The PDK used here is ASAP7 with modified .lib files: the timing, capacitance and power values were changed, while the .lef, .gds and wire RC files are unchanged. All results below are for the modified .lib, and differ from what the original PDK gives.

--- src/rtl/return_addr_stack_pkg.sv ---
// Shared front-end typedefs: predecode control-flow classes produced per
// fetched instruction and consumed by the predecoder and the return stack.
package return_addr_stack_pkg;

    typedef enum logic [3:0] {
        PD_NONE = 4'd0,
        PD_BR   = 4'd1,
        PD_RET  = 4'd2,
        PD_J    = 4'd3,
        PD_JR   = 4'd4,
        PD_JAL  = 4'd5,
        PD_JALR = 4'd6
    } jump_t;

endpackage

--- src/rtl/return_addr_stack.sv ---
// Return address stack: pushes pc+4 on calls, predicts the target of returns in
// the same cycle, and exports a tos/count checkpoint the backend can restore.
module return_addr_stack
    import return_addr_stack_pkg::*;
#(
    parameter int LG_N = 3,
    parameter int XLEN = 64
) (
    input  logic            clk,
    input  logic            reset,
    input  logic            fetch_valid,
    input  logic [3:0]      fetch_pd,
    input  logic [XLEN-1:0] fetch_pc,
    output logic [XLEN-1:0] ras_tgt,
    output logic            ras_tgt_valid,
    output logic [LG_N-1:0] ckpt_tos,
    output logic [LG_N:0]   ckpt_count,
    input  logic            restore,
    input  logic [LG_N-1:0] restore_tos,
    input  logic [LG_N:0]   restore_count
);

    localparam int N = 1 << LG_N;
    localparam logic [LG_N:0] N_CNT = (LG_N+1)'(N);

    logic [XLEN-1:0] mem [N];
    logic [LG_N-1:0] tos_reg, tos_next;
    logic [LG_N:0]   count_reg, count_next;
    logic            is_call, is_ret, write_en;
    logic [LG_N-1:0] write_addr;

    assign is_call    = fetch_valid && (fetch_pd == PD_JAL || fetch_pd == PD_JALR);
    assign is_ret     = fetch_valid && (fetch_pd == PD_RET);
    assign write_addr = tos_reg + LG_N'(1);

    always_comb begin
        tos_next   = tos_reg;
        count_next = count_reg;
        write_en   = 1'b0;
        if (restore) begin
            tos_next   = restore_tos;
            count_next = (restore_count > N_CNT) ? N_CNT : restore_count;
        end else if (is_call) begin
            // A full stack wraps onto the oldest entry; occupancy saturates.
            write_en   = 1'b1;
            tos_next   = write_addr;
            count_next = (count_reg == N_CNT) ? count_reg : count_reg + (LG_N+1)'(1);
        end else if (is_ret && count_reg != '0) begin
            tos_next   = tos_reg - LG_N'(1);
            count_next = count_reg - (LG_N+1)'(1);
        end
    end

    always_ff @(posedge clk) begin
        if (reset) begin
            tos_reg   <= '0;
            count_reg <= '0;
        end else begin
            tos_reg   <= tos_next;
            count_reg <= count_next;
        end
    end

    // Storage is never cleared; count alone qualifies entries.
    always_ff @(posedge clk) begin
        if (!reset && write_en) begin
            mem[write_addr] <= fetch_pc + XLEN'(4);
        end
    end

    assign ras_tgt       = mem[tos_reg];
    assign ras_tgt_valid = is_ret && (count_reg != '0) && !restore;
    assign ckpt_tos      = tos_reg;
    assign ckpt_count    = count_reg;

    restore_count_legal: assert property (
        @(posedge clk) disable iff (reset) restore |-> (restore_count <= N_CNT)
    ) else $error("restore_count %0d exceeds stack depth %0d", restore_count, N);

endmodule

--- config.mk ---
export PLATFORM = asap7
export DESIGN_NAME = return_addr_stack
export DESIGN_NICKNAME = d
export VERILOG_FILES = /design/src/rtl/return_addr_stack_pkg.sv /design/src/rtl/return_addr_stack.sv
export SDC_FILE = /design/constraint.sdc
export NUM_CORES = 1
export LEC_CHECK = 0
export BUFFER_PORTS_ARGS = -buffer_cell BUFx2_ASAP7_75t_R
export CAP_MARGIN = 5
export CORE_MARGIN = 1
export CORE_UTILIZATION = 60
export CORNER = TC
export DETAILED_ROUTE_END_ITERATION = 7
export GPL_TIMING_DRIVEN = 0
export PLACE_DENSITY = 0.9
export RECOVER_POWER = 25
export SYNTH_ARGS = -nofsm -noshare
export SYNTH_HDL_FRONTEND = slang
export SYNTH_SLANG_ARGS = --single-unit
export TC_NLDM_LIB_FILES = /design/modified/asap7sc7p5t_AO_RVT_TT_nldm_211120.lib /design/modified/asap7sc7p5t_INVBUF_RVT_TT_nldm_220122.lib /design/modified/asap7sc7p5t_OA_RVT_TT_nldm_211120.lib /design/modified/asap7sc7p5t_SIMPLE_RVT_TT_nldm_211120.lib /design/modified/asap7sc7p5t_SEQ_RVT_TT_nldm_220123.lib
export TNS_END_PERCENT = 5
--- constraint.sdc ---
# times in ps, capacitances in fF
create_clock -name clk -period 540 [get_ports clk]
set_clock_uncertainty 5 [all_clocks]
set_input_delay 108 -clock clk [delete_from_list [all_inputs] [get_ports clk]]
set_output_delay 108 -clock clk [all_outputs]
set_load 5 [all_outputs]
--- asap7_excerpts/config.mk ---
# Excerpt of asap7/config.mk
# A value set with ?= is a default, which the design's own settings replace.
export DONT_USE_CELLS          = *x1p*_ASAP7* *xp*_ASAP7*
export DONT_USE_CELLS          += SDF* ICG*
export MIN_ROUTING_LAYER       ?= M2
export MIN_CLK_ROUTING_LAYER   ?= M4
export MAX_ROUTING_LAYER       ?= M7
--- asap7_excerpts/tech.lef ---
# Excerpt of asap7/lef/asap7_tech_1x_201209.lef
LAYER M1
  TYPE ROUTING ;
  DIRECTION VERTICAL ;
  PITCH 0.036 ;
  WIDTH 0.018 ;
END M1
LAYER M2
  TYPE ROUTING ;
  DIRECTION HORIZONTAL ;
  WIDTH 0.018 ;
  PITCH 0.045 0.036 ;
END M2
LAYER M3
  TYPE ROUTING ;
  DIRECTION VERTICAL ;
  PITCH 0.036 ;
  WIDTH 0.018 ;
END M3
LAYER M4
  TYPE ROUTING ;
  DIRECTION HORIZONTAL ;
  PITCH 0.048 ;
  WIDTH 0.024 ;
END M4
LAYER M5
  TYPE ROUTING ;
  DIRECTION VERTICAL ;
  PITCH 0.048 ;
  WIDTH 0.024 ;
END M5
LAYER M6
  TYPE ROUTING ;
  DIRECTION HORIZONTAL ;
  PITCH 0.064 ;
  WIDTH 0.032 ;
END M6
LAYER M7
  TYPE ROUTING ;
  DIRECTION VERTICAL ;
  PITCH 0.064 ;
  WIDTH 0.032 ;
  TYPE ROUTING ;
  DIRECTION VERTICAL ;
END M7
# Excerpt of asap7/lef/asap7sc7p5t_28_R_1x_220121a.lef
SITE asap7sc7p5t
  CLASS CORE ;
  SIZE 0.054 BY 0.270 ;
END asap7sc7p5t
--- asap7_excerpts/setRC.tcl ---
# Excerpt of asap7/setRC.tcl
# kohm/um and fF/um, for estimates until the routed wires are extracted.
set_layer_rc -layer M2 -resistance 4.62311E-02 -capacitance 1.84542E-01
set_layer_rc -layer M3 -resistance 3.63251E-02 -capacitance 1.53955E-01
set_layer_rc -layer M4 -resistance 2.03083E-02 -capacitance 1.89434E-01
set_layer_rc -layer M5 -resistance 1.93005E-02 -capacitance 1.71593E-01
set_layer_rc -layer M6 -resistance 1.18619E-02 -capacitance 1.76146E-01
set_layer_rc -layer M7 -resistance 1.25311E-02 -capacitance 1.47030E-01
set_wire_rc -signal -resistance 3.23151E-02 -capacitance 1.73323E-01
set_wire_rc -clock -resistance 5.13971E-02 -capacitance 1.44549E-01
--- asap7_excerpts/modified/cells.lib ---
/* modified .lib (not the original values) */
/* An excerpt, not the whole library; the values are the modified ones that the flow read. Cells:
   for some kinds of gate, the type with the most instances after synthesis of run 1. Some cells of
   the worst setup path after layout of run 1 are included. Some of that path's arcs have their
   delay table, with only the index points near the path's slews and loads. Of an arc's conditions,
   only those that set its delay on the path are kept. The other tables are samples, cut to their
   first index points. Units and nominal conditions, the same in each file, are given once. Other
   cells, attributes and tables are omitted. */
/* /design/modified/asap7sc7p5t_AO_RVT_TT_nldm_211120.lib (modified) */
library (asap7sc7p5t_AO_RVT_TT_nldm_211120) {
  delay_model : table_lookup;
  capacitive_load_unit (1,ff);
  leakage_power_unit : "1pW";
  time_unit : "1ps";
  voltage_unit : "1V";
  nom_voltage : 0.7;
  lu_table_template (delay_template_7x7_x1) {
    variable_1 : input_net_transition;
    variable_2 : total_output_net_capacitance;
  }
  cell (AO21x1_ASAP7_75t_R) {
    area : 0.08748;
    leakage_power () {
      value : 171.08;
    }
    pin (Y) {
      direction : output;
      function : "(A1 * A2) + (B)";
      timing () {
        related_pin : "B";
        timing_sense : positive_unate;
        timing_type : combinational;
        when : "(!A1 * A2)";
        cell_fall (delay_template_7x7_x1) {
          index_1 ("20, 40");
          index_2 ("1.44, 2.88, 5.76");
          values ( \
            "33.7313, 40.1634, 51.979", \
            "39.1316, 45.6683, 57.5435" \
          );
        }
      }
    }
    pin (A1) {
      direction : input;
      capacitance : 0.600507;
    }
    pin (A2) {
      direction : input;
      capacitance : 0.615622;
    }
    pin (B) {
      direction : input;
      capacitance : 0.616396;
    }
  }
}
/* /design/modified/asap7sc7p5t_INVBUF_RVT_TT_nldm_220122.lib (modified) */
library (asap7sc7p5t_INVBUF_RVT_TT_nldm_211120) {
  lu_table_template (delay_template_7x7_x1) {
    variable_1 : input_net_transition;
    variable_2 : total_output_net_capacitance;
  }
  cell (BUFx2_ASAP7_75t_R) {
    area : 0.0729;
    leakage_power () {
      value : 238.745;
    }
    pin (Y) {
      direction : output;
      function : "A";
      timing () {
        related_pin : "A";
        timing_sense : positive_unate;
        timing_type : combinational;
        cell_fall (delay_template_7x7_x1) {
          index_1 ("20, 40");
          index_2 ("2.88, 5.76, 11.52");
          values ( \
            "27.8919, 33.2961, 43.468", \
            "34.7585, 40.2539, 50.3603" \
          );
        }
      }
    }
    pin (A) {
      direction : input;
      capacitance : 0.769362;
    }
  }
  cell (BUFx3_ASAP7_75t_R) {
    area : 0.08748;
    pin (Y) {
      direction : output;
      function : "A";
      timing () {
        related_pin : "A";
        timing_sense : positive_unate;
        timing_type : combinational;
        cell_fall (delay_template_7x7_x1) {
          index_1 ("40, 80");
          index_2 ("11.52, 23.04, 46.08");
          values ( \
            "42.7599, 55.8287, 81.8317", \
            "52.3324, 65.5294, 91.543" \
          );
        }
      }
    }
    pin (A) {
      direction : input;
      capacitance : 0.90661;
    }
  }
  cell (INVx1_ASAP7_75t_R) {
    area : 0.04374;
    leakage_power () {
      value : 91.5743;
    }
    pin (Y) {
      direction : output;
      function : "!A";
      timing () {
        related_pin : "A";
        timing_sense : negative_unate;
        timing_type : combinational;
        cell_rise (delay_template_7x7_x1) {
          index_1 ("5, 10");
          index_2 ("0.72, 1.44");
          values ( \
            "11.7422, 16.7301", \
            "14.7889, 19.747" \
          );
        }
      }
    }
    pin (A) {
      direction : input;
      capacitance : 0.650924;
    }
  }
}
/* /design/modified/asap7sc7p5t_OA_RVT_TT_nldm_211120.lib (modified) */
library (asap7sc7p5t_OA_RVT_TT_nldm_211120) {
  lu_table_template (delay_template_7x7_x1) {
    variable_1 : input_net_transition;
    variable_2 : total_output_net_capacitance;
  }
  power_lut_template (power_template_7x7_x1) {
    variable_1 : input_transition_time;
    variable_2 : total_output_net_capacitance;
  }
  cell (OA211x2_ASAP7_75t_R) {
    area : 0.11664;
    pin (Y) {
      direction : output;
      function : "(A1 * B * C) + (A2 * B * C)";
      timing () {
        related_pin : "A2";
        timing_sense : positive_unate;
        timing_type : combinational;
        cell_fall (delay_template_7x7_x1) {
          index_1 ("40, 80, 160");
          index_2 ("1.44, 2.88, 5.76");
          values ( \
            "64.5301, 70.466, 80.127", \
            "81.007, 87.2471, 97.1777", \
            "104.131, 110.881, 121.322" \
          );
        }
      }
    }
    pin (A1) {
      direction : input;
      capacitance : 0.590591;
    }
    pin (A2) {
      direction : input;
      capacitance : 0.625459;
    }
    pin (B) {
      direction : input;
      capacitance : 0.476513;
    }
    pin (C) {
      direction : input;
      capacitance : 0.489389;
    }
  }
  cell (OA21x2_ASAP7_75t_R) {
    area : 0.10206;
    leakage_power () {
      value : 380.539;
    }
    pin (Y) {
      direction : output;
      function : "(A1 * B) + (A2 * B)";
      internal_power () {
        related_pin : "B";
        when : "(!A1 * A2)";
        rise_power (power_template_7x7_x1) {
          index_1 ("5, 10, 20");
          index_2 ("1.44, 2.88");
          values ( \
            "0.114993, 0.12055", \
            "0.112542, 0.117931", \
            "0.109771, 0.112267" \
          );
        }
      }
    }
    pin (A1) {
      direction : input;
      capacitance : 0.671168;
    }
    pin (A2) {
      direction : input;
      capacitance : 0.707718;
    }
    pin (B) {
      direction : input;
      capacitance : 0.692911;
    }
  }
}
/* /design/modified/asap7sc7p5t_SIMPLE_RVT_TT_nldm_211120.lib (modified) */
library (asap7sc7p5t_SIMPLE_RVT_TT_nldm_211120) {
  lu_table_template (delay_template_7x7_x1) {
    variable_1 : input_net_transition;
    variable_2 : total_output_net_capacitance;
  }
  power_lut_template (power_template_7x7_x1) {
    variable_1 : input_transition_time;
    variable_2 : total_output_net_capacitance;
  }
  cell (AND2x2_ASAP7_75t_R) {
    area : 0.08748;
    leakage_power () {
      value : 369.971;
    }
    pin (Y) {
      direction : output;
      function : "(A * B)";
      timing () {
        related_pin : "A";
        timing_sense : positive_unate;
        timing_type : combinational;
        cell_rise (delay_template_7x7_x1) {
          index_1 ("5, 10, 20");
          index_2 ("1.44, 2.88, 5.76");
          values ( \
            "31.5908, 37.4161, 47.537", \
            "33.56, 39.3677, 49.5276", \
            "37.313, 43.1108, 53.2448" \
          );
        }
      }
    }
    pin (A) {
      direction : input;
      capacitance : 0.492993;
    }
    pin (B) {
      direction : input;
      capacitance : 0.536848;
    }
  }
  cell (FAx1_ASAP7_75t_R) {
    area : 0.20412;
    leakage_power () {
      value : 407.403;
    }
    pin (CON) {
      direction : output;
      function : "(!A * !B) + (!A * !CI) + (!B * !CI)";
      timing () {
        related_pin : "A";
        timing_sense : negative_unate;
        timing_type : combinational;
        cell_rise (delay_template_7x7_x1) {
          index_1 ("5, 10, 20");
          index_2 ("0.72, 1.44, 2.88");
          values ( \
            "24.6752, 31.9136, 46.3112", \
            "26.7306, 34.038, 48.418", \
            "30.4084, 37.7067, 52.1439" \
          );
        }
      }
    }
    pin (SN) {
      direction : output;
      function : "(A * B * !CI) + (A * !B * CI) + (!A * B * CI) + (!A * !B * !CI)";
    }
    pin (A) {
      direction : input;
      capacitance : 2.41159;
    }
    pin (B) {
      direction : input;
      capacitance : 2.63566;
    }
    pin (CI) {
      direction : input;
      capacitance : 1.97269;
    }
  }
  cell (NAND2x1_ASAP7_75t_R) {
    area : 0.08748;
    leakage_power () {
      value : 123.168;
    }
    pin (Y) {
      direction : output;
      function : "(!A) + (!B)";
      timing () {
        related_pin : "A";
        timing_sense : negative_unate;
        timing_type : combinational;
        cell_rise (delay_template_7x7_x1) {
          index_1 ("5, 10, 20");
          index_2 ("0.72, 1.44");
          values ( \
            "18.0562, 23.2139", \
            "21.0409, 26.368", \
            "27.4062, 32.6328" \
          );
        }
      }
      internal_power () {
        related_pin : "B";
        rise_power (power_template_7x7_x1) {
          index_1 ("5, 10");
          index_2 ("0.72, 1.44, 2.88");
          values ( \
            "0.120215, 0.124997, 0.12887", \
            "0.115486, 0.119232, 0.123566" \
          );
        }
      }
    }
    pin (A) {
      direction : input;
      capacitance : 1.29714;
    }
    pin (B) {
      direction : input;
      capacitance : 1.29733;
    }
  }
  cell (NOR2x1_ASAP7_75t_R) {
    area : 0.08748;
    leakage_power () {
      value : 113.247;
    }
    pin (Y) {
      direction : output;
      function : "(!A * !B)";
      timing () {
        related_pin : "A";
        timing_sense : negative_unate;
        timing_type : combinational;
        cell_rise (delay_template_7x7_x1) {
          index_1 ("5, 10");
          index_2 ("0.72, 1.44");
          values ( \
            "13.7693, 17.9317", \
            "16, 20.1953" \
          );
        }
      }
    }
    pin (A) {
      direction : input;
      capacitance : 1.34182;
    }
    pin (B) {
      direction : input;
      capacitance : 1.36302;
    }
  }
  cell (OR3x1_ASAP7_75t_R) {
    area : 0.08748;
    leakage_power () {
      value : 188.682;
    }
    pin (Y) {
      direction : output;
      function : "(A) + (B) + (C)";
      timing () {
        related_pin : "A";
        timing_sense : positive_unate;
        timing_type : combinational;
        cell_rise (delay_template_7x7_x1) {
          index_1 ("5, 10, 20");
          index_2 ("0.72, 1.44, 2.88");
          values ( \
            "15.9656, 19.638, 26.6168", \
            "17.9765, 21.6419, 28.6318", \
            "21.4265, 25.1008, 32.0983" \
          );
        }
      }
    }
    pin (A) {
      direction : input;
      capacitance : 0.887263;
    }
    pin (B) {
      direction : input;
      capacitance : 0.829593;
    }
    pin (C) {
      direction : input;
      capacitance : 0.830022;
    }
  }
  cell (XOR2x2_ASAP7_75t_R) {
    area : 0.16038;
    leakage_power () {
      value : 370.907;
    }
    pin (Y) {
      direction : output;
      function : "(A * !B) + (!A * B)";
      timing () {
        related_pin : "A";
        timing_sense : positive_unate;
        timing_type : combinational;
        when : "!B";
        cell_rise (delay_template_7x7_x1) {
          index_1 ("5, 10, 20");
          index_2 ("1.44, 2.88, 5.76");
          values ( \
            "23.0693, 26.9818, 33.6871", \
            "24.2774, 28.1872, 34.8924", \
            "26.5175, 30.409, 37.0908" \
          );
        }
      }
    }
    pin (A) {
      direction : input;
      capacitance : 1.17867;
    }
    pin (B) {
      direction : input;
      capacitance : 1.2442;
    }
  }
}
/* /design/modified/asap7sc7p5t_SEQ_RVT_TT_nldm_220123.lib (modified) */
library (asap7sc7p5t_SEQ_RVT_TT_nldm_220123) {
  lu_table_template (delay_template_7x7) {
    variable_1 : input_net_transition;
    variable_2 : total_output_net_capacitance;
  }
  power_lut_template (passive_power_template_7x1) {
    variable_1 : input_transition_time;
  }
  cell (DFFHQNx1_ASAP7_75t_R) {
    area : 0.2916;
    leakage_power () {
      value : 489.34;
    }
    pin (QN) {
      direction : output;
      function : "IQN";
      timing () {
        related_pin : "CLK";
        timing_sense : non_unate;
        timing_type : rising_edge;
        cell_fall (delay_template_7x7) {
          index_1 ("20, 40, 80");
          index_2 ("0.72, 1.44");
          values ( \
            "70.5694, 77.8952", \
            "78.462, 85.7765", \
            "89.2531, 96.6076" \
          );
        }
      }
    }
    pin (CLK) {
      direction : input;
      capacitance : 0.536452;
      internal_power () {
        when : "(!D * !QN)";
        fall_power (passive_power_template_7x1) {
          index_1 ("5, 10");
          values ( \
            "0.487761, 0.484844" \
          );
        }
      }
    }
    pin (D) {
      direction : input;
      capacitance : 0.631469;
    }
    ff (IQN,IQNN) {
      clocked_on : "CLK";
      next_state : "!D";
    }
  }
}
Results with the modified .lib:
# ---- Word level (Yosys, flattened, before mapping)
# Memory sizes are Yosys's and may differ from the RTL's. A register that Yosys moved wholly into a read port is not among the register bits.
# Cells that the tools add are included.
# Widths: inputs -> output; s select.
dict set report word_totals {
  register_bits 7
  ram_bits 512
  out_inout_bits 72
  word_cells 39
  mem_count 1
}
# name depth width read_ports rd_ports_with_merged_regs wr line
set mem_list {}
lappend mem_list {mem 8 64 1 1 1 return_addr_stack.sv:26} ;# logic [XLEN-1:0] mem [N];
dict set report op_classes {
  addsub 5
  order_cmp 1
  n_eq_ne 5
  mux 14
  reduce_logical 11
}
# cell n
set ops {}
lappend ops {{$add 64x3->64 const B} 1}
lappend ops {{$mux 4} 5}
lappend ops {{$mux 3} 5}
lappend ops {{$eq 4x3->1 const B} 2}
lappend ops {{$logic_and 1x1->1} 5}
lappend ops {{$add 4x1->4 const B} 1}
lappend ops {{$eq 4x2->1 const B} 1}
lappend ops {{$eq 4x4->1 const B} 1}
lappend ops {{$gt 4x4->1 const B} 1}
lappend ops {{$mux 1} 4}
lappend ops {{$reduce_bool 4->1} 1}
lappend ops {{$sub 4x1->4 const B} 1}
lappend ops {{$add 3x1->3 const B} 1}
lappend ops {{$ne 3x3->1 const B} 1}
lappend ops {{$reduce_bool 3->1} 1}
lappend ops {{$sub 3x1->3 const B} 1}
lappend ops {{$logic_not 1->1} 2}
lappend ops {{$reduce_and 2->1} 1}
lappend ops {{$logic_or 1x1->1} 1}

# ---- Logic depth before layout (Yosys ltp)
# Gate-level depths: netlist of run 1.
dict set report depth {
  depth_word 8
  depth_mapped 10
  depth_no_buf 8
}

# ---- Worst setup path before layout of run 1
# OpenSTA, ideal clock, no wires.
dict set report synth_path {
  path_type {input to register}
  start {in fetch_pd[0]}
  end {mem mem[6][42]}
  setup_ps 29.0
  t_arrival_ps 488.8
  required_time_ps 506.0
  setup_slack_ps 17.2
  path_stages 10
  n_path_buf 4
  cell_sequence {XOR2x2 > AND4x1 > BUFx3 > INVx4 > BUFx3 > OR3x1 > BUFx2 > BUFx4f > NAND2x1 > OA21x2}
}
dict set report synth_via {
  elab_chain_cells 8
  elab_cells_between_ends 9
  classes_between {2 x eq/ne; 4 x mux; 3 x reduce/logical}
}
# item line
set synth_lines {}
lappend synth_lines {{from (decl)} return_addr_stack.sv:12} ;# input logic [3:0] fetch_pd,
lappend synth_lines {{$eq 4x3->1} return_addr_stack.sv:32} ;# assign is_call = fetch_valid && (fetch_pd == PD_JAL || fetch_pd == PD_JALR);
lappend synth_lines {{$logic_or 1x1->1 *} return_addr_stack.sv:32}
lappend synth_lines {{$logic_and 1x1->1 *} return_addr_stack.sv:32}
lappend synth_lines {{$mux 1 *} return_addr_stack.sv:43} ;# end else if (is_call) begin
lappend synth_lines {{$mux 1 *} return_addr_stack.sv:40} ;# if (restore) begin
lappend synth_lines {{$logic_and 1x1->1 *} return_addr_stack.sv:66} ;# if (!reset && write_en) begin
lappend synth_lines {{$mux 1 *} return_addr_stack.sv:66}
lappend synth_lines {{$mux 1 (implied by the code) *} return_addr_stack.sv:67} ;# mem[write_addr] <= fetch_pc + XLEN'(4);
lappend synth_lines {{to (decl)} return_addr_stack.sv:26}
# Every way passes the cells marked *; elsewhere a longest branch is shown, timed or not.

# ---- Use of the excerpt's cells after synthesis of run 1
# cell n total_area_um2
set synth_cells_by_type {}
lappend synth_cells_by_type {NAND2x1 567 49.601}
lappend synth_cells_by_type {DFFHQNx1 522 152.215}
lappend synth_cells_by_type {OA21x2 438 44.702}
lappend synth_cells_by_type {INVx1 225 9.842}
lappend synth_cells_by_type {BUFx2 207 15.090}
lappend synth_cells_by_type {OA211x2 196 22.861}
lappend synth_cells_by_type {AND2x2 136 11.897}
lappend synth_cells_by_type {AO21x1 131 11.460}
lappend synth_cells_by_type {OR3x1 76 6.648}
lappend synth_cells_by_type {NOR2x1 51 4.461}
lappend synth_cells_by_type {XOR2x2 40 6.415}
lappend synth_cells_by_type {BUFx3 7 0.612}
lappend synth_cells_by_type {FAx1 1 0.204}
lappend synth_cells_by_type {{other types (20)} 360 40.489}
lappend synth_cells_by_type {{all cells} 2957 376.499}

# ---- Worst setup path after layout of run 1, arc by arc
# Extracted parasitics: loads include the wires, and delays are computed at the effective capacitance, not at the whole load.
dict set report layout_launch {
  path_type {register to output}
  launch_clock_arrival_ps 114.0
}
# cell pins edge_in_out input_wire_delay_ps input_transition_ps output_load_fF arc_delay_ps
set layout_path_arcs {}
lappend layout_path_arcs {DFFHQNx1 CLK->QN rise->fall 0.0 26.0 1.15 77.3}
lappend layout_path_arcs {BUFx5 A->Y fall->fall 0.1 31.2 17.38 42.1}
lappend layout_path_arcs {BUFx3 A->Y fall->fall 6.9 41.2 12.96 43.3}
lappend layout_path_arcs {BUFx2 A->Y fall->fall 4.0 39.6 9.74 46.5}
lappend layout_path_arcs {OA211x2 A2->Y fall->fall 1.6 41.6 0.85 62.8}
lappend layout_path_arcs {AO21x1 B->Y fall->fall 0.1 20.2 1.47 33.9}
lappend layout_path_arcs {OA21x2 A2->Y fall->fall 0.3 18.3 2.12 44.5}
lappend layout_path_arcs {BUFx2 A->Y fall->fall 0.4 22.1 5.23 32.7}
dict set report layout_path_end {
  t_arrival_ps 511.0
  required_time_ps 427.0
  setup_slack_ps -84.0
}

Results with the modified .lib:
==> key figures, run 1 <==
Routing
  • Final WL: ~10000 um
  • DR vias: 28950
  • Drt initial violations: between 700 and 800
  • Drt first pass iters: 6
  • DR vias/cell: 8.68
  • # DRC: 0
  • DR WL/cell: between 3 and 4 um
  • Routed Antenna Nets: 0

Logic synthesis
  • Synthesized area per cell: between 0.1 and 0.15 um^2
  • Synth top cells by count: NAND2x1 (567), DFFHQNx1 (522), OA21x2 (438)
  • Async set-reset flop share out of synthesis: 0%
  • Yosys top cell area share: 40.4%
  • Post-synth top flop: DFFHQNx1
  • Sequential area share after synthesis: between 40% and 50%
  • Count leader, synth: NAND2x1
  • Area contributors post-synth: DFFHQNx1 (40%), NAND2x1 (13%), OA21x2 (12%)
  • Syn Nets: between 3000 and 4000
  • Warnings, synthesis: 1
  • Cell area after synthesis: 376 um^2
  • Syn Inst Count: just under 3000
  • Most area-hungry cell type in the Yosys netlist: DFFHQNx1
  • Count of cell types in the netlist: 33
  • #FFs+latches synth: ~520

Finish
  • Nets@finish: roughly 3200
  • Area Growth Syn to Fin: 8.20%
  • Share of layout cells above drive strength 1: between 40% and 50%
  • Inserted Diodes: 0
  • Post-layout util: 65.6%
  • Post-Layout Cell Count: between 3000 and 4000
  • Cell area after layout: 407 um^2

Timing
  • Final Critical Period: around 620 ps
  • Relative slew slack: ~34%
  • Hold WS: about 12 ps
  • Max-slew violation count: 0
  • RSZ-0062 raised after global routing: true
  • Max Fclk: roughly 1600 MHz
  • Final period util: 116%
  • Fin. Hold Viols: 0
  • Least-Margin Pin Slew: approximately 210 ps
  • Final setup violation count: about 180
  • Final worst slack: -84.0 ps

CTS
  • Htree depth: 1
  • CTS max path bufs: 3
  • CTS root buffer: BUFx8
  • CTS tree: built
  • Cts hold-fix bufs: 0
  • Clock latency at the later pin of the worst-skew pair: 114 ps
  • Clock Sinks: ~520
  • CTS clk-pin slew, worst paths: about 27 ps
  • Num CTS Buffers: 22

Critical path
  • Critical path's top delay family: buffers and inverters
  • Worst setup EP type: output port
  • Critical Path AT: between 500 and 600 ps
  • CP peak stage delay: between 70 and 80 ps
  • Slowest CP cell: DFFHQNx1
  • Type of origin of the critical path: flop
  • Most used cell, CP: BUFx2
  • Worst Path Required: approximately 430 ps
  • Crit-path max FO: 10
  • Setup Crit Path Kind: reg -> out
  • Worst path cell trace: BUFx5, BUFx3, BUFx2, OA211x2, AO21x1, OA21x2, BUFx2
  • CP bufs+invs: 4

Flow run
  • Max-Cap Viols: 0

Place
  • GPL Wtd Cong: just under 0.7
  • Placed inst area: between 300 and 400 um^2
  • HPWL after DPL: roughly 7400 um
  • Dpl cells: 3290
  • Number of port buffers: 149

Die
  • Die area: ~730 um^2
  • # IOs: around 150
  • Row Count: just over 90
  • Core Area: between 600 and 700 um^2
  • Die Width: approximately 27 um
  • Starting Density: about three fifths
  • Die Ht: 27.0 um

Power and ir drop
  • PwrDens: between 5000 and 6000 nW/um^2
  • Leakage: between 0.7 and 0.8 uW
  • Peak VDD IR: between 3 and 4 mV

Global route
  • Pin count of the biggest net entering global routing: 33
  • Global-route wire length before repair: roughly 15000 um
  • Overflow after GRT: 0
  • GRT Overall Usage: 16.3%
  • Number of global-route vias before repair: ~26000

Status
  • Failing checks: setup timing
  • Outcome: finished, violations left

Worst hold path
  • HP Class: in -> reg
logic make-up after synthesis:
logic type | after synthesis | synth area share, %
flip-flops | 522 | 40.4
AO/OA/AOI/OAI | 924 | 26.0
AND/OR/NAND/NOR | 1007 | 24.1
buffers and inverters | 441 | 6.84
adder cells (fa/ha/maj) | 1 | 0.0542
XOR/XNOR | 62 | 2.64
per-layer routing:
layer,track usage [%],part of all wire [%],routed length [um]
M2,36.9,30,3130
M3,33.1,48,4900
M4,4.79,17,1780
M5,4.67,4.4,453
M6,0.0424,0.21,22
M7,0.0229,0.0097,1
layout by cell type, fill, tap and decap left out, drive strengths merged:
master | synthesis | final
AND2 | 136 | 136
AND3 | 34 | 34
AND4 | 53 | 53
AND5 | 19 | 19
AO21 | 131 | 131
AO211 | 1 | 1
AO22 | 2 | 2
AO32 | 2 | 2
AOI21 | 97 | 97
AOI211 | 2 | 2
BUF | 215 | 401
DFFHQN | 522 | 522
FA | 1 | 1
INV | 226 | 234
NAND2 | 568 | 568
NAND3 | 2 | 2
NOR2 | 51 | 51
OA21 | 438 | 438
OA211 | 196 | 196
OAI21 | 55 | 55
OR2 | 59 | 59
OR3 | 76 | 76
OR4 | 8 | 8
OR5 | 1 | 1
XNOR2 | 22 | 22
XOR2 | 40 | 40
repair_timing:
action / CTS / global route
pin swaps: 45 / 17
setup buffers: 1 / 0
resized for setup: 168 / 24
cloned: 2 / 3
endpoints found under the setup margin: 67 / 71
worst paths after layout:
kind,depth (start not counted),end,slack (ps),startpoint
min,2,ckpt_count[1],12,reset
max reg2reg,7,mem[3][62],-20,ckpt_tos[0]
max,7,ras_tgt[39],-84,flop
min reg2reg,1,mem[1][35],76,mem[1][35]
area by class of cell:
type	instances	area (um^2)
clock inverters	8	0.744
fillers	2828	214
inverters	226	10.1
clock buffers	31	8.57
multi-input cells	1994	198
repair buffers	155	12.5
flip-flops and latches	522	152
plain buffers	215	19.4
well taps	184	5.37
flip-flops by register name, indices dropped and copies added, names as in the netlist, named ones only:
signal      cells
mem           512
ckpt_count      4
ckpt_tos        3
per-stage QoR:
| stage | total power, uW | worst slack, ps | setup TNS, ps |
|---|---|---|---|
| 2_1_floorplan | 1580 | 17.2 | 0 |
| 6_report | 2360 | -84.0 | -6406 |
| 3_5_place_dp | 1690 | -78.9 | -17871 |
| 5_1_grt | 2390 | -88.8 | -7359 |
| 3_3_place_gp | 1680 | -72.3 | -14981 |
| 4_1_cts | 2340 | -77.8 | -4550 |
power by group:
group / switching [uW] / leakage [uW] / internal, uW
Sequential: 68.2 / 0.239 / 1080
Clock: 441 / 0.0249 / 238
Combinational: 323 / 0.523 / 206
Total: 832 / 0.788 / 1520
Note: power is estimated with default switching activity, not from simulation.
==> inputs of run 2 (changes only) <==
--- a/config.mk
+++ b/config.mk
@@ -14,6 +14,7 @@
 export GPL_TIMING_DRIVEN = 0
 export PLACE_DENSITY = 0.9
 export RECOVER_POWER = 25
+export REMOVE_ABC_BUFFERS = 1
 export SYNTH_ARGS = -nofsm -noshare
 export SYNTH_HDL_FRONTEND = slang
 export SYNTH_SLANG_ARGS = --single-unit
Results with the modified .lib:
==> key figures, run 2 (synthesis results as in run 1) <==
Critical path
  • Worst Path Required: roughly 430 ps
  • Critical Path AT: ~560 ps
  • Setup Crit Path Kind: reg -> out
  • CP peak stage delay: 105 ps
  • Crit-path max FO: 7
  • Worst path cell trace: BUFx16f, BUFx12f, BUFx12f, BUFx12f, BUFx12f, BUFx4f, NAND2x1, OA211x2, OR3x1, OA21x2, BUFx3
  • Most used cell, CP: BUFx12f
  • Worst setup EP type: output port
  • Type of origin of the critical path: flop
  • Slowest CP cell: DFFHQNx3

Power and ir drop
  • PnR Total Power: about 2300 uW
  • PwrDens: between 5000 and 6000 nW/um^2
  • Combinational share of power: around a quarter
  • Peak VDD IR: approximately 3.4 mV
  • Switching share of power: about a third
  • Internal Power: ~1500 uW
  • Seq pwr share: 49.3%
  • Switching pwr: 816 uW
  • Leakage: ~0.87 uW
  • Clock share of power: ~27%

Die
  • Starting Density: between 60% and 70%
  • Core Area: ~620 um^2
  • # IOs: about 150
  • Die Ht: 27.0 um
  • Row Count: around 90
  • Die area: roughly 730 um^2
  • Die Width: roughly 27 um

Place
  • GPL Wtd Cong: about 0.59
  • Dpl ws: -233 ps
  • Dpl cells: 3236
  • HPWL after DPL: 6440 um
  • Number of port buffers: 150

CTS
  • Cts hold-fix bufs: 0
  • Clock Sinks: approximately 520
  • Num CTS Buffers: 21
  • Clock latency at the later pin of the worst-skew pair: 109 ps
  • CTS root buffer: BUFx8
  • Htree depth: 1
  • CTS max path bufs: 3
  • CTS clk-pin slew, worst paths: approximately 23 ps
  • CTS tree: built

Global route
  • Global-route wire length before repair: between 10000 and 15000 um
  • GRT Overall Usage: between 15 and 20%
  • Number of global-route vias before repair: between 20000 and 30000
  • Overflow after GRT: 0
  • Pin count of the biggest net entering global routing: 33

Timing
  • Least-Margin Pin Slew: 324 ps
  • Final setup violation count: ~260
  • Final worst slack: -129 ps
  • Fin. Hold Viols: 0
  • Max Fclk: ~1500 MHz
  • Max-slew violation count: 23
  • Relative slew slack: -1.31%
  • RSZ-0062 raised after global routing: true
  • Final period util: 124%
  • Final Critical Period: between 600 and 700 ps

Finish
  • Post-Layout Cell Count: between 3000 and 4000
  • Commonest non-fill, non-tap cell in the layout: NAND2x1
  • Area Growth Syn to Fin: 12.4%
  • Share of layout cells above drive strength 1: approximately 43%
  • Nets@finish: roughly 3200
  • Post-layout util: roughly 68%
  • Fill cells: roughly 2500
  • Most frequent cells in the layout: NAND2x1 (557), DFFHQNx1 (516), OA21x2 (438)
  • Largest Register: mem
  • Inserted Diodes: 0
  • Max reg flops: 512

Routing
  • Routed Antenna Nets: 0
  • Final WL: approximately 9600 um
  • # DRC: 0
  • Drt first pass iters: 5
  • Drt initial violations: 647
  • DR vias/cell: roughly 8.6
  • DR WL/cell: between 2 and 3 um
  • DR vias: 28638

Status
  • Failing checks: slew limit, setup timing
  • Outcome: finished, violations left

Worst hold path
  • HP Class: in -> reg

Flow run
  • Max-Cap Viols: 0
## run 2: changes by cell type in the layout (fill, tap and decap cells not counted), moves of 9 or more
cell,change
BUFx4f,+56
BUFx12f,+25
BUFx6f,+62
BUFx5,+9
BUFx2,-157
BUFx4,+9
## run 2: final cells by class
cell class                      instances  area (um^2)  share of cell area, %
Tap cell                              184         5.37                   1.27
Inverter                              226         10.9                   2.57
Multi-Input combinational cell       1994          199                   47.1
Clock buffer                           30         7.96                   1.88
Timing Repair Buffer                  377         46.8                   11.1
Timing Repair inverter                  1        0.190                 0.0448
Sequential cell                       522          152                   36.0
Clock inverter                          3        0.233                 0.0551
## run 2: repair_timing
item | CTS | global route
pin swaps | 78 | 13
cloned | 23 | 4
setup buffers | 37 | 2
gates resized for setup | 149 | 46
setup endpoints to repair | 444 | 224
## run 2: through the flow
| stage | hold WS, ps | instance area [um^2] | TNS [ps] |
|---|---|---|---|
| global route | 18.2 | 423 | -13698 |
| detailed placement | 76.3 | 402 | -65007 |
| finish | 18.7 | 423 | -12259 |
| CTS | 14.8 | 420 | -8311 |
| global placement | 75.5 | 377 | -646307 |
| floorplan | 74.0 | 361 | -437761 |
## run 2: worst max-delay path: cells and delay by family (launching register included)
| family | cells | cell delay, ps |
|---|---|---|
| buffers and inverters | 7 | 169 |
| and+or+nand+nor | 2 | 57 |
| AOI/OAI and AO/OA | 2 | 99 |
| DFF | 1 | 105 |
## run 2: power groups by stage
stage          logic [uW]  clock network [uW]  registers, uW
2_1_floorplan         425                   0           1220
3_3_place_gp          525                   0           1230
3_5_place_dp          496                   0           1190
4_1_cts               536                 628           1150
5_1_grt               567                 657           1160
6_report              548                 636           1150
## run 2: path summary, 6_finish.rpt
| check | endpoint | slack [ps] | cells past startpoint | startpoint |
|---|---|---|---|---|
| worst max-delay path | ras_tgt[46] | -129 | 11 | flop |
| worst min-delay path | ckpt_count[1] | 19 | 2 | reset |
| worst max register to register | mem[3][12] | -69 | 10 | ckpt_tos[0] |
| worst min register to register | mem[1][2] | 76 | 1 | mem[1][2] |
## run 2: layer usage
metal,GRT usage (%),routed length (um),up-vias
M1,-,-,10231
M2,34.4,2840,15487
M3,32.1,4840,2672
M4,3.45,1610,238
M5,2.93,301,8
M6,0,5,2
M7,0,0,-
==> inputs of run 3 (changes only) <==
==> constraint.sdc (replaced) <==
# times in ps, capacitances in fF
create_clock -name clk -period 750 [get_ports clk]
set_clock_uncertainty 5 [all_clocks]
set_input_delay 150 -clock clk [delete_from_list [all_inputs] [get_ports clk]]
set_output_delay 150 -clock clk [all_outputs]
set_load 5 [all_outputs]
Results with the modified .lib:
==> key figures, run 3 (synthesis results as in run 1) <==
Status
  • Outcome: finished, violations left
  • Failing checks: slew limit, setup timing

Finish
  • Share of layout cells above drive strength 1: roughly two fifths
  • Area of the multi-input gates: 198 um^2
  • Area Growth Syn to Fin: 8.94%
  • Max reg flops: 512
  • Commonest non-fill, non-tap cell in the layout: NAND2x1
  • Inserted Diodes: 0
  • Nets@finish: roughly 3200
  • Cell area after layout: 410 um^2
  • Register area: ~150 um^2
  • Fill cells: between 2000 and 3000
  • Largest Register: mem
  • Most frequent cells in the layout: NAND2x1 (567), DFFHQNx1 (519), OA21x2 (438)

Place
  • GPL Wtd Cong: 0.586
  • Placed inst area: 402 um^2
  • Number of port buffers: 150
  • HPWL after DPL: 6440 um

Timing
  • Relative slew slack: -1.71%
  • Final setup violation count: 10
  • Least-Margin Pin Slew: between 300 and 400 ps
  • Max Fclk: between 1000 and 1500 MHz
  • Max-slew violation count: 19
  • Fin. Hold Viols: 0
  • Setup TNS: -37.7 ps
  • Final Critical Period: roughly 760 ps
  • Final period util: 101%
  • Final worst slack: -7.76 ps

CTS
  • Clock latency at the later pin of the worst-skew pair: approximately 110 ps
  • Cts hold-fix bufs: 0
  • Num CTS Buffers: 21
  • Clock Sinks: around 520
  • CTS tree: built
  • CTS max path bufs: 3
  • CTS root buffer: BUFx8
  • CTS clk-pin slew, worst paths: between 20 and 30 ps
  • Htree depth: 1

Critical path
  • Critical Path AT: about 600 ps
  • Worst Path Required: just under 600 ps
  • Type of origin of the critical path: flop
  • R2R setup slack: approximately 15 ps
  • Worst path cell trace: BUFx16f, BUFx12f, BUFx12f, BUFx12f, NAND2x1, OA211x2, OR3x1, OA21x2, BUFx2
  • Worst setup EP type: output port
  • Setup Crit Path Kind: reg -> out
  • CP peak stage delay: between 100 and 150 ps
  • Worst Reg-to-Reg Cells: 10
  • RR Startpoint: ckpt_tos[0]
  • Slowest CP cell: DFFHQNx3
  • Most used cell, CP: BUFx12f
  • CP bufs+invs: 5
  • Crit-path max FO: 42
  • Reg2reg end: mem[3][12]
  • Critical path's top delay family: buffers and inverters

Global route
  • Number of global-route vias before repair: 25133
  • GRT Overall Usage: between 10% and 20%
  • Overflow after GRT: 0
  • Pin count of the biggest net entering global routing: between 40 and 50
  • Global-route wire length before repair: 13300 um

Routing
  • DR vias: about 27000
  • DR vias/cell: ~8.4
  • Drt initial violations: between 700 and 800
  • # DRC: 0
  • Final WL: roughly 8900 um
  • DR WL/cell: around 2.7 um
  • Routed Antenna Nets: 0
  • Drt first pass iters: 4

Worst hold path
  • Hold worst-path end: ckpt_count[1]
  • Hold path cells: 2
  • HP Class: in -> reg
  • Hold_sp: reset

Power and ir drop
  • PnR Total Power: roughly 1700 uW
  • PwrDens: slightly above 4000 nW/um^2
  • Peak VDD IR: roughly 2.4 mV
  • Leakage: just over 0.8 uW

Die
  • Row Count: 92
  • Die area: 732 um^2
  • Die Width: roughly 27 um
  • # IOs: around 150
  • Core Area: around 620 um^2
  • Starting Density: around three fifths
  • Die Ht: 27.0 um

Flow run
  • Max-Cap Viols: 0
==> run 3: cell types whose count changed in the layout (fill, tap and decap cells not counted), moves of 10 or more <==
cell	delta
BUFx2	+83
BUFx4f	-14
BUFx12f	-17
NAND2x1	+10
NAND2x2	-10
BUFx6f	-37
BUFx3	-59
==> run 3: worst register-to-register path, stage delays in order (launching register included) <==
cell	delay, ps
DFFHQNx1	155
INVx1	118
OR4x1	80
OR3x1	86
BUFx3	57
BUFx4f	33
BUFx6f	32
BUFx6f	31
BUFx4f	34
NAND2x1	37
OA21x2	43
==> run 3: report_power, final <==
group | internal (uW) | switching (uW)
logic | 146 | 219
clock network | 155 | 302
registers | 777 | 51.0
total | 1080 | 572
==> run 3: per-layer routing <==
layer,vias up,track usage [%],routed length (um)
M1,10129,-,-
M2,14959,32.1,2810
M3,2208,30.2,4490
M4,166,3.13,1330
M5,8,2.26,248
M6,2,0,7
M7,-,0,0
==> run 3: stage by stage <==
| stage | setup WS, ps | hold slack (ps) | utilization, % | std cells |
|---|---|---|---|---|
| after floorplan | -3925 | 74.0 | - | 2742 |
| after global placement | -5700 | 75.5 | 60.7 | 3076 |
| after detailed placement | -65.2 | 76.3 | 64.7 | 3236 |
| after CTS | 0.709 | 56.8 | 66.1 | 3273 |
| after global routing | -3.13 | 59.0 | 66.0 | 3286 |
| final | -7.76 | 60.3 | 66.0 | 3286 |
==> run 3: worst max-delay path by stage <==
stage	endpoint	from	depth (start not counted)
2_1_floorplan	ras_tgt[0]	flop	4
6_report	ras_tgt[31]	flop	9
3_3_place_gp	ras_tgt[37]	flop	5
5_1_grt	ras_tgt[46]	flop	9
3_5_place_dp	mem[3][12]	fetch_pd[0]	12
4_1_cts	ras_tgt[29]	flop	9
==> run 3: cell type report <==
cell class	count	share of cell area, %
multi-input combinational	1994	48.3
clock buffer	30	1.94
timing repair inverter	1	0.0284
timing repair buffer	326	8.60
tap	184	1.31
inverter	226	2.62
clock inverter	3	0.0569
sequential	522	37.1
==> run 3: repair_timing <==
| action | CTS | global route |
|---|---|---|
| gates resized for setup | 17 | 9 |
| setup buffers | 3 | 9 |
| gates cloned | 2 | 3 |
| setup endpoints to repair | 64 | 33 |
